File: src/rtl/lfsr_rng.sv
// Galois LFSR random-number generator with seed load and request/response handshakes.
// Draws are raw words, 2-bit selectors, or 1..RANGE_MAX values obtained by rejection sampling.
module lfsr_rng #(
  parameter int               WIDTH         = 8,
  parameter logic [WIDTH-1:0] TAP_MASK      = WIDTH'('hB8),
  parameter logic [WIDTH-1:0] DEFAULT_SEED  = WIDTH'('h01),
  parameter int               STEPS_PER_OUT = 1,
  parameter int               RANGE_MAX     = 40,
  parameter int               RBITS         = 6,
  parameter int               MAX_RETRY     = 4
) (
  input  logic             clk,
  input  logic             rst,
  input  logic             seed_valid,
  input  logic [WIDTH-1:0] seed,
  input  logic             req_valid,
  input  logic [1:0]       req_mode,
  output logic             req_ready,
  output logic             out_valid,
  input  logic             out_ready,
  output logic [WIDTH-1:0] out_data,
  output logic             busy
);

  localparam int SCW = $clog2(STEPS_PER_OUT + 1);
  localparam int RCW = (MAX_RETRY < 1) ? 1 : $clog2(MAX_RETRY + 1);
  localparam logic [SCW-1:0]   STEP_LOAD = SCW'(STEPS_PER_OUT);
  localparam logic [RCW-1:0]   RETRY_LIM = RCW'(MAX_RETRY);
  localparam logic [WIDTH:0]   RMAX_EXT  = (WIDTH+1)'(RANGE_MAX);
  localparam logic [WIDTH-1:0] RMAX_W    = WIDTH'(RANGE_MAX);

  typedef enum logic [1:0] {IDLE, STEP, EVAL, HOLD} state_t;

  state_t           fsm;
  logic [WIDTH-1:0] lfsr;
  logic [WIDTH-1:0] lfsr_next;
  logic [SCW-1:0]   step_cnt;
  logic [RCW-1:0]   retry;
  logic [1:0]       mode;

  logic [WIDTH-1:0] r;
  logic             in_range;
  logic             reject;
  logic [WIDTH-1:0] result;

  assign lfsr_next = (lfsr >> 1) ^ (lfsr[0] ? TAP_MASK : '0);

  // Range mode works on the low RBITS only; the fallback fold stays in 1..RANGE_MAX
  // because RANGE_MAX exceeds half the RBITS space.
  assign r        = WIDTH'(lfsr[RBITS-1:0]);
  assign in_range = {1'b0, r} < RMAX_EXT;
  assign reject   = (mode == 2'd2) && !in_range && (retry < RETRY_LIM);

  always_comb begin
    result = lfsr;
    case (mode)
      2'd1:    result = WIDTH'(lfsr[1:0]);
      2'd2:    result = in_range ? (r + WIDTH'(1)) : (r - RMAX_W + WIDTH'(1));
      default: result = lfsr;
    endcase
  end

  assign req_ready = (fsm == IDLE);
  assign busy      = (fsm != IDLE);

  always_ff @(posedge clk) begin
    if (rst) begin
      fsm       <= IDLE;
      lfsr      <= DEFAULT_SEED;
      step_cnt  <= '0;
      retry     <= '0;
      mode      <= '0;
      out_valid <= 1'b0;
      out_data  <= '0;
    end else if (seed_valid) begin
      // A zero seed would lock the register, so it maps onto the default seed.
      fsm       <= IDLE;
      lfsr      <= (seed == '0) ? DEFAULT_SEED : seed;
      step_cnt  <= '0;
      retry     <= '0;
      out_valid <= 1'b0;
    end else begin
      case (fsm)
        IDLE: if (req_valid) begin
          mode     <= req_mode;
          step_cnt <= STEP_LOAD;
          retry    <= '0;
          fsm      <= STEP;
        end
        STEP: begin
          lfsr     <= lfsr_next;
          step_cnt <= step_cnt - SCW'(1);
          if (step_cnt == SCW'(1)) fsm <= EVAL;
        end
        EVAL: if (reject) begin
          retry    <= retry + RCW'(1);
          step_cnt <= STEP_LOAD;
          fsm      <= STEP;
        end else begin
          out_data  <= result;
          out_valid <= 1'b1;
          fsm       <= HOLD;
        end
        HOLD: if (out_ready) begin
          out_valid <= 1'b0;
          fsm       <= IDLE;
        end
        default: fsm <= IDLE;
      endcase
    end
  end

endmodule
File: config.mk
export PLATFORM = ihp-sg13g2
export DESIGN_NAME = lfsr_rng
export DESIGN_NICKNAME = d
export VERILOG_FILES = /design/src/rtl/lfsr_rng.sv
export SDC_FILE = /design/constraint.sdc
export NUM_CORES = 1
export LEC_CHECK = 0
export ABC_AREA = 1
export BUFFER_PORTS_ARGS = -buffer_cell sg13g2_buf_4
export CORE_AREA = 18 18 92 95
export CTS_CLUSTER_DIAMETER = 80
export DETAILED_ROUTE_END_ITERATION = 8
export DIE_AREA = 0 0 110 113
export PLACE_DENSITY = 0.79
export SLEW_MARGIN = 20
export SYNTH_ARGS = -nofsm -noshare
export SYNTH_HDL_FRONTEND = slang
export SYNTH_SLANG_ARGS = --single-unit
File: constraint.sdc
create_clock -name clk -period 1.6 [get_ports clk]
set_input_delay 0.32 -clock clk [delete_from_list [all_inputs] [get_ports clk]]
set_output_delay 0.32 -clock clk [all_outputs]
set_load 0.005 [all_outputs]
---- Yosys cells after proc, flatten, opt, wreduce, memory -nomap -nowiden ----
Cells that the tools add are included.
word-level totals
  register bits ........................... 25
  output and inout port bits .............. 11
  word-level logic and storage cells ...... 64
operators by class
  add/subtract/negate cells ............... 5
  bitwise operators ....................... 3
  mux-type cells .......................... 20
  magnitude comparators ................... 2
  reductions and logical operators ........ 17
  equal/unequal tests ..................... 10
operators by type and width
  cell                   count
  $mux W8                5
  $reduce_and A3 Y1      6
  $pmux W8 S2            1
  $ne A2 B2 Y1 const B   5
  $add A7 B2 Y8 const B  1
  $logic_not A8 Y1       1
  $mux W2                4
  $pmux W2 S4            1
  $reduce_bool A2 Y1     4
  $xor A7 B8 Y8          1
  $add A6 B1 Y7 const B  1
  $sub A6 B6 Y7 const B  1
  $eq A2 B2 Y1 const B   3
  $lt A6 B6 Y1 const B   1
  $mux W3                2
  $pmux W3 S2            1
  $eq A2 B1 Y1 const B   2
  $mux W1                4
  $add A3 B1 Y3 const B  1
  $lt A3 B3 Y1 const B   1
  $pmux W1 S3            1
  $reduce_bool A3 Y1     1
  $logic_and A1 B1 Y1    2
  $logic_not A2 Y1       1
  5 further kinds        6

---- Depth between registers and ports, before layout ----
Gate-level depths: netlist of run 1.
  depth after elaboration ................. 6
  gate-level depth with buffers ........... 9
  mapped depth without buffers ............ 8

---- Worst setup path before layout of run 1 ----
No wires, ideal clock.
  kind .................................... input -> register
  from .................................... input port seed_valid
  to ...................................... register out_data[7]
  library setup time ...................... 0.122 ns
  arrival time ............................ 0.782 ns
  slack ................................... 0.696 ns
  buffers on the path ..................... 1
  data required time ...................... 1.478 ns
  stages .................................. 4
  path through ............................ buf_1 > nor2b_1 > nand4_1 > a21oi_2
on the way
  cells in the longest elaborated chain, start to end .. 2
RTL lines
  what                         RTL line  source
  start: declaration           14        input logic seed_valid,
  $not A1 Y1 (no line)         n/a
  $reduce_and A3 Y1 (no line)  n/a
  end signal: assignment       100       out_data <= result;
  end: declaration             21        output logic [WIDTH-1:0] out_data,
No other way between the ends.
A chain may end at the register's enable or synchronous reset.

---- Final worst setup path of run 1 ----
  from .................................... register lfsr[3]
  to ...................................... register out_data[2]
on the way
  cells in the longest elaborated chain, start to end .. 6
  elaborated cells between the ends (all ways) .. 8
RTL lines
  what                               RTL line  source
  start: declaration                 35        logic [WIDTH-1:0] lfsr;
  start signal: assignment           78        lfsr <= (seed == '0) ? DEFAULT_SEED : seed;
  start signal: assignment           91        lfsr <= lfsr_next;
  $lt A6 B6 Y1 *                     51        assign in_range = {1'b0, r} < RMAX_EXT;
  $logic_not A1 Y1                   52        assign reject = (mode == 2'd2) && !in_range && (retry < RETRY_LIM);
  $logic_and A1 B1 Y1 (2 in series)  52
  $not A1 Y1 (no line)               n/a
  $reduce_and A3 Y1 (no line)        n/a
Mark *: on every way between the ends. The rest lies on a longest branch, timed or not.

==> flow_summary.json, run 1 <==
{
  "worst_pin_slew_ns": 0.2432,
  "clk_latency_ns": 0.20,
  "drc": 0,
  "rrSetupSlack_ns": 0.49,
  "drt_iter0_markers": 51,
  "io_buffer_count": 25,
  "rows": 20,
  "period_share_pct": 69.22,
  "hold_depth": 2,
  "worstPathRequired_ns": 1.68,
  "synth_cells": 211,
  "hp-start": "out_data[0]",
  "synthTopCellsByArea": "dfrbpq_1 (42%), nand2_1 (9.5%), nor2_1 (8.0%), a21oi_1 (6.3%), nand3_1 (4.7%)",
  "netlist_top_cells_count": "nand2_1 (38), nor2_1 (32), dfrbpq_1 (25)",
  "wirelength_microns": 4922,
  "p_leak_nw": 145.4,
  "drv_fanout": 0,
  "dp_hpwl_microns": 4009,
  "critical-path-top-delay-family": "simple AND/OR/NAND/NOR gates",
  "slew_viol_final": 0,
  "critical_path.max_fanout": 8,
  "nNetsFinal": 282,
  "ant_nets": 0,
  "outcome": "finished clean",
  "critPathKind": "register to register",
  "grt_max_degree": 9,
  "whs_endpoint": "out_data[0]",
  "die_w_microns": 110,
  "gp_congestion": 0.4943,
  "root_buffer": "buf_4",
  "htreeDepth": 2,
  "timing.rr.end": "out_data[2]",
  "dieHeight_microns": 113,
  "ctsHoldBuffers": 0,
  "yosysWarnings": 1,
  "finalSetupViolCount": 0,
  "finalPower_mw": 1.305,
  "hp-class": "register to register",
  "cp.arrival_ns": 1.19,
  "viasPerCell": 5.157,
  "cts_resized": 0,
  "ys_seq_area_share_pct": 42.40,
  "cts_tree": "done",
  "initial_utilization_pct": 52.03,
  "clk_pin_slew_ns": 0.05,
  "clock_sinks": 25,
  "critPathMaxStageDelay_ns": 0.26,
  "rsz0062_at_grt": "false",
  "hold_violations": 0,
  "synth_area_per_cell_sq_um": 13.69,
  "area_growth_pct": 18.97,
  "p_per_area_nw_per_um2": 379.6,
  "diodes": 0,
  "grt_usage_pct": 5.944,
  "yosysTopAreaCellShare_pct": 42.40,
  "layout-drive-gt1-share_pct": 19.03,
  "nWellTaps": 0,
  "path_buf_inv": 1,
  "numCtsBuffers": 5,
  "maxCapViolations": 0,
  "synth.most_common_cell": "nand2_1",
  "yosysTopAreaCell": "dfrbpq_1",
  "max_freq_ghz": 0.9030,
  "timing.slew.headroom_pct": 90.30,
  "grt_pass1_vias": 1519,
  "core_sq_um": 5552,
  "pin_count": 26,
  "slowest_stage": "dfrbpq_1",
  "synth_top_flop_cell": "dfrbpq_1",
  "grt_pass1_wl_microns": 8330,
  "cp-start-kind": "register",
  "cp_cell_sequence": "nor2_1 -> nor2b_2 -> nand2_2 -> nand3_1 -> buf_1 -> nand2b_2 -> nand2_1 -> nor2_1",
  "reg2regPathDepth": 8,
  "synth_seq_cells": 25,
  "ir_drop_mv": 5.927,
  "cts_buffer_depth": 2,
  "gr-total-overflow": 0,
  "crit_top_cell": "nor2_1",
  "num_vias": 1382,
  "first_pass_iters": 4,
  "ys_types": 29,
  "reg2reg_from": "lfsr[3]",
  "layout_min_cycle_time_ns": 1.107,
  "netlist_area_sq_um": 2889,
  "critical_path.endpoint_type": "register",
  "antenna_found_initial": 0,
  "post-cts-setup-buffers": 0,
  "wl_per_cell_microns": 18.37,
  "die_area_sq_um": 12430,
  "tns_ns": 0,
  "fin_skew_ns": 0.003362
}
## layout make-up
| cell class | instances | area (sq um) |
|---|---|---|
| Clock inverter | 3 | 16.33 |
| Tie cell | 25 | 181.4 |
| Clock buffer | 5 | 72.58 |
| Inverter | 25 | 143.3 |
| Multi-Input combinational cell | 155 | 1399 |
| Timing Repair Buffer | 30 | 399.2 |
| Fill cell | 316 | 2116 |
| Sequential cell | 25 | 1225 |
## logic make-up (layout without fill, tap and decap cells)
logic type / after synthesis / in the layout / synth area share [%]
AO/OA/AOI/OAI: 35 / 35 / 12.05
XOR/XNOR: 7 / 7 / 3.518
buffers and inverters: 30 / 63 / 8.920
flip-flops: 25 / 25 / 42.40
other: 1 / 25 / 0.2513
AND/OR/NAND/NOR: 113 / 113 / 32.85
## through the flow
step,area (sq um),setup WS [ns],utilization (%),instances,hold WS (ns)
finish,3436,0.4926,61.90,268,0.3029
global route,3436,0.3628,61.90,268,0.3202
CTS,3436,0.4845,61.90,268,0.3121
detailed placement,3348,0.4691,60.29,260,0.2972
global placement,3348,0.4877,60.29,260,0.2848
floorplan,3063,0.6957,-,235,0.2733
## per-layer routing
layer | up-vias | global-route usage (%) | wire [microns]
Metal1 | 788 | - | -
Metal2 | 584 | 15.16 | 2675
Metal3 | 8 | 9.468 | 2187
Metal4 | 2 | 0 | 51
Metal5 | - | 0 | 7
## report_power, final
group	switching [mW]	internal, mW	total [mW]
Clock	0.138	0.121	0.259
Sequential	0.0177	0.874	0.892
Combinational	0.0858	0.0680	0.154
## worst max path at each step
stage,start,endpoint,slack [ns],cells past startpoint
after detailed placement,seed_valid,out_data[2],0.47,7
after CTS,mode[0],out_data[2],0.48,8
final,lfsr[3],out_data[2],0.49,8
after global placement,seed_valid,out_data[4],0.49,7
after global routing,mode[0],out_data[3],0.36,9
after floorplan,seed_valid,out_data[7],0.70,4
## cells in the final DEF (no fill, tap or decap), drive strengths merged
cell type / count
a21oi: 22
a221oi: 2
a22oi: 5
and2: 1
buf: 35
dfrbpq: 25
inv: 28
nand2: 44
nand2b: 6
nand3: 15
nand4: 1
nor2: 36
nor2b: 5
nor3: 4
o21ai: 6
or3: 1
tiehi: 25
xnor2: 4
xor2: 3
## tightest hold or removal path, stage by stage, from the launching register on
cell and delay (ns):
dfrbpq_1 0.19, a21oi_1 0.05, nor2_1 0.04
## state kept, by name, indices dropped and copies added, names as in the netlist
name	cells
mode	2
fsm	2
retry	3
out_data	8
out_valid	1
lfsr	8
step_cnt	1
No activity file was read; power rests on OpenSTA's default activity.
==> run 2: changes to the inputs <==
Settings changed: CORE_AREA 18 18 92 95 to 18 18 94 97, DIE_AREA 0 0 110 113 to 0 0 112 115.
Clock period 1.6 ns to 1 ns, I/O delays scaled along.
==> flow_summary.json, run 2 (synthesized netlist as in run 1, its figures left out) <==
{
  "htreeDepth": 2,
  "layout_commonest_cell": "nand2_1",
  "outcome": "finished clean",
  "rows": 20,
  "final_area_sq_um": 3583,
  "nFillCells": 338,
  "layout_min_cycle_time_ns": 0.9426,
  "dpl_cell_area_sq_um": 3424,
  "cp.arrival_ns": 1.02,
  "ctsHoldBuffers": 0,
  "dp_hpwl_microns": 4115,
  "finalPower_mw": 2.101,
  "nWellTaps": 0,
  "antenna_found_initial": 0,
  "core_sq_um": 5697,
  "layout_common_cells": "nand2_1 (36), buf_4 (30), nor2_1 (29)",
  "nNetsFinal": 296,
  "whs_ns": 0.1530,
  "drc": 0,
  "first_pass_iters": 4,
  "diodes": 0,
  "period_share_pct": 94.26,
  "timing.slew.headroom_pct": 93.69,
  "cp-startpoint": "mode[0]",
  "hp-start": "rst",
  "root_buffer": "buf_4",
  "clock_sinks": 25,
  "maxCapViolations": 0,
  "wl_per_cell_microns": 17.83,
  "grt_max_degree": 9,
  "hp-class": "primary input to register",
  "tns_ns": 0,
  "die_w_microns": 112,
  "area_growth_pct": 24.06,
  "pin_count": 26,
  "grt_usage_pct": 5.885,
  "fin_skew_ns": 0.002864,
  "clk_pin_slew_ns": 0.05,
  "reg_top3": "lfsr x8, out_data x8, retry x3",
  "drv_fanout": 0,
  "layout-drive-gt1-share_pct": 22.34,
  "ant_nets": 0,
  "max_freq_ghz": 1.061,
  "finalWorstSetupSlack_ns": 0.05736,
  "numCtsBuffers": 5,
  "initial_utilization_pct": 50.70,
  "dieHeight_microns": 115,
  "die_area_sq_um": 12880,
  "slew_viol_final": 0,
  "cts_buffer_depth": 2,
  "clk_latency_ns": 0.19,
  "critical_path.max_fanout": 8,
  "gp_congestion": 0.4828,
  "io_buffer_count": 25,
  "finalSetupViolCount": 0,
  "grt_pass1_vias": 1511,
  "ir_drop_mv": 6.233,
  "critPathKind": "register to register",
  "gr-total-overflow": 0,
  "num_vias": 1452,
  "cts_tree": "done",
  "hold_violations": 0,
  "p_per_area_nw_per_um2": 586.2,
  "drt_iter0_markers": 49,
  "place_worst_setup_slack_ns": 0.03753,
  "worst_pin_slew_ns": 0.1583,
  "cp-start-kind": "register",
  "wirelength_microns": 5029,
  "reg2reg_from": "mode[0]",
  "viasPerCell": 5.149,
  "critical_path.endpoint_type": "register",
  "grt_pass1_wl_microns": 8424,
  "p_leak_nw": 144.3,
  "worstPathRequired_ns": 1.07
}
-- run 2: what timing repair did --
item / in CTS / in global routing
setup buffers: 0 / 6
setup endpoints to repair: 0 / 10
resized for setup: 0 / 10
-- run 2: cell type report --
type,instances,area [sq um],area share (%)
Sequential cell,25,1230,34.33
Multi-Input combinational cell,155,1417,39.54
Inverter,25,145.2,4.051
Tie cell,25,181.4,5.063
Timing Repair Buffer,44,520.7,14.53
Clock inverter,3,16.33,0.4557
Clock buffer,5,72.58,2.025
-- run 2: worst paths after layout --
| kind | endpoint | slack (ns) | cells after the start |
|---|---|---|---|
| max | out_data[4] | 0.06 | 9 |
| min | out_data[7] | 0.15 | 2 |
| max reg2reg | out_data[4] | 0.06 | 9 |
| min reg2reg | out_data[0] | 0.31 | 2 |
-- run 2: per-stage QoR --
stage	util (%)	cells
3_5_place_dp	60.10	268
3_3_place_gp	60.10	268
6_report	62.90	282
5_1_grt	62.90	282
2_1_floorplan	-	235
4_1_cts	61.66	276
-- run 2: worst max-delay path, stage by stage, from the launching register on --
cell and delay (ns):
dfrbpq_2 0.20, inv_2 0.04, nand2_2 0.05, nor2_2 0.06, nand2_2 0.05, nand3_1 0.15
buf_8 0.14, nand2_2 0.03, nand2_1 0.05, nor2_1 0.06
-- run 2: routing by layer --
layer | GRT usage [%] | up-vias | wire (microns)
Metal1 | - | 814 | -
Metal2 | 15.22 | 612 | 2603
Metal3 | 9.168 | 26 | 2248
Metal4 | 0 | 0 | 177
Metal5 | 0 | - | 0
-- run 2: report_power, final --
part	switching [mW]	internal [mW]	total [mW]
Sequential	0.0205	1.40	1.42
Clock	0.211	0.194	0.405
Combinational	0.151	0.123	0.274
==> run 3: changes to the inputs <==
Settings changed: ABC_AREA 1 to default, CORE_AREA 18 18 94 97 to 18 18 93 96, DIE_AREA 0 0 112 115 to 0 0 111 114, PLACE_DENSITY 0.79 to 0.78.
==> flow_summary.json, run 3 <==
{
  "cp-startpoint": "mode[1]",
  "rrSetupSlack_ns": -0.05,
  "htreeDepth": 2,
  "hold_violations": 0,
  "outcome": "finished, violations left",
  "layout-drive-gt1-share_pct": 15.36,
  "p_leak_nw": 146.8,
  "pin_count": 26,
  "pwr-share-clk_pct": 20.2,
  "layout_common_cells": "buf_4 (30), buf_1 (30), nand2_1 (25), tiehi (25), dfrbpq_1 (24)",
  "synthTopCellsByArea": "dfrbpq_1 (44%), a21oi_1 (7.9%), nand2_1 (6.8%), nor2_1 (5.5%), o21ai_1 (3.6%)",
  "clk_latency_ns": 0.20,
  "dieHeight_microns": 114,
  "violations": "negative setup slack",
  "grt_pass1_vias": 1430,
  "yosysTopAreaCellShare_pct": 44.24,
  "rsz0062_at_grt": "true",
  "ys_types": 29,
  "gp_congestion": 0.4636,
  "worstPathRequired_ns": 1.08,
  "gr-total-overflow": 0,
  "initial_utilization_pct": 49.23,
  "grt_max_degree": 9,
  "synth_area_per_cell_sq_um": 14.65,
  "nWellTaps": 0,
  "cp-start-kind": "register",
  "synth_simple_gate_area_share_pct": 27.66,
  "synth_comb_area_leader": "simple AND/OR/NAND/NOR gates",
  "core_sq_um": 5625,
  "drv_fanout": 0,
  "area_growth_pct": 27.52,
  "nNetsFinal": 281,
  "grt_usage_pct": 5.884,
  "clock_sinks": 25,
  "finalPower_mw": 2.055,
  "comb_power_share_pct": 11.5,
  "numCtsBuffers": 5,
  "reg2regPathDepth": 6,
  "synth_top_flop_cell": "dfrbpq_1",
  "finalWorstSetupSlack_ns": -0.05369,
  "die_area_sq_um": 12650,
  "ir_drop_mv": 3.658,
  "cp-endpoint": "retry[1]",
  "slew_viol_final": 0,
  "fin_skew_ns": 0.005011,
  "switching_share_pct": 17.50,
  "finalSetupViolCount": 2,
  "diodes": 0,
  "max_freq_ghz": 0.9490,
  "timing.rr.end": "retry[1]",
  "p_sw_uw": 359.5,
  "fin_cells": 267,
  "root_buffer": "buf_4",
  "synth_seq_cells": 25,
  "wl_per_cell_microns": 18.77,
  "viasPerCell": 5.352,
  "layout_min_cycle_time_ns": 1.054,
  "critical_path.max_fanout": 2,
  "placedCellCount": 255,
  "die_w_microns": 111,
  "cts_buffer_depth": 2,
  "cts_tree": "done",
  "antenna_found_initial": 0,
  "ctsHoldBuffers": 0,
  "p_per_area_nw_per_um2": 582.0,
  "synth_cells": 189,
  "timing.slew.headroom_pct": 91.51,
  "synth.most_common_cell": "nand2_1",
  "drc": 0,
  "period_share_pct": 105.4,
  "maxCapViolations": 0,
  "grt_pass1_wl_microns": 8114,
  "muxShareOfSynthArea_pct": 3.277,
  "reg2reg_from": "mode[1]",
  "dp_hpwl_microns": 4012,
  "hp-class": "primary input to register",
  "num_vias": 1429,
  "synth_xor_area_share_pct": 3.670,
  "reg_top3": "lfsr x8, out_data x8, retry x3",
  "clk_pin_slew_ns": 0.05,
  "wirelength_microns": 5011,
  "worst_pin_slew_ns": 0.2130,
  "netlist_top_cells_count": "nand2_1 (26), dfrbpq_1 (25), a21oi_1 (24)",
  "rows": 20,
  "critical_path.endpoint_type": "register",
  "synth_compound_area_share_pct": 14.61,
  "yosysWarnings": 1,
  "yosysTopAreaCell": "dfrbpq_1",
  "ant_nets": 0,
  "first_pass_iters": 4,
  "seqPwrFrac_pct": 68.3,
  "critPathKind": "register to register",
  "io_buffer_count": 25,
  "cp.arrival_ns": 1.13,
  "p_int_mw": 1.695,
  "netlist_area_sq_um": 2769,
  "ys_seq_area_share_pct": 44.24,
  "drt_iter0_markers": 128
}
run 3: cell types whose count changed after synthesis, moves of 5 or more:
cell / delta
inv_1: -12
mux2_1: +5
nand2_1: -12
nand2_2: -6
nand3_1: -12
nor2_1: -11
nor3_1: +5
o21ai_1: +5
run 3: cell type report:
type                            count  area, sq um
Clock buffer                        5        72.58
Clock inverter                      3        16.33
Timing Repair Buffer               58        607.8
Inverter                            9        48.99
Fill cell                         307         2094
Multi-Input combinational cell    142         1377
Sequential cell                    25         1227
Tie cell                           25        181.4
run 3: worst min-delay path by stage:
stage	start	end	slack, ns	depth (start not counted)
floorplan	rst	out_data[0]	0.26	1
global placement	retry[2]	retry[2]	0.28	2
detailed placement	retry[2]	retry[2]	0.28	2
CTS	rst	lfsr[5]	0.17	2
global route	rst	lfsr[1]	0.16	2
finish	rst	lfsr[5]	0.17	2
run 3: power groups by stage:
| stage | Sequential [mW] | Combinational (mW) | Clock, mW |
|---|---|---|---|
| floorplan | 1.42 | 0.145 | 0 |
| global placement | 1.42 | 0.231 | 0 |
| detailed placement | 1.42 | 0.233 | 0 |
| CTS | 1.40 | 0.235 | 0.428 |
| global route | 1.40 | 0.265 | 0.476 |
| finish | 1.40 | 0.237 | 0.415 |
run 3: worst max-delay path, stage by stage, from the launching register on:
cell,delay [ns]
dfrbpq_1,0.19
nor2b_2,0.11
nand4_1,0.10
buf_1,0.10
nor4_2,0.18
xor2_1,0.16
and2_1,0.10
run 3: timing repair:
action	in CTS	in global routing
setup buffers	2	4
pin swaps	1	6
gates resized for setup	2	6
endpoints found under the setup margin	10	15
run 3: kinds of logic after synthesis:
logic type | Yosys count
AO/OA/AOI/OAI | 42
XOR/XNOR | 7
buffers and inverters | 21
flip-flops | 25
multiplexers | 5
other | 1
AND/OR/NAND/NOR | 88
run 3: per-layer routing:
metal   routed length, microns  vias to the layer above  GRT usage (%)
Metal3                    2155                       19          8.445
Metal2                    2744                      620          16.26
Metal5                       0                        -              0
Metal1                       -                      790              -
Metal4                     111                        0              0
run 3: through the flow:
| stage | setup TNS (ns) | hold WS (ns) | util [%] | instance area, sq um | setup WS [ns] |
|---|---|---|---|---|---|
| after floorplan | 0 | 0.2587 | - | 2943 | 0.01091 |
| after global placement | -0.2539 | 0.2760 | 60.32 | 3393 | -0.04365 |
| after detailed placement | -0.1640 | 0.2780 | 60.32 | 3393 | -0.06036 |
| after CTS | -0.02617 | 0.1687 | 62.26 | 3502 | -0.01356 |
| after global routing | -0.4608 | 0.1639 | 62.77 | 3531 | -0.1254 |
| final | -0.07605 | 0.1715 | 62.77 | 3531 | -0.05369 |
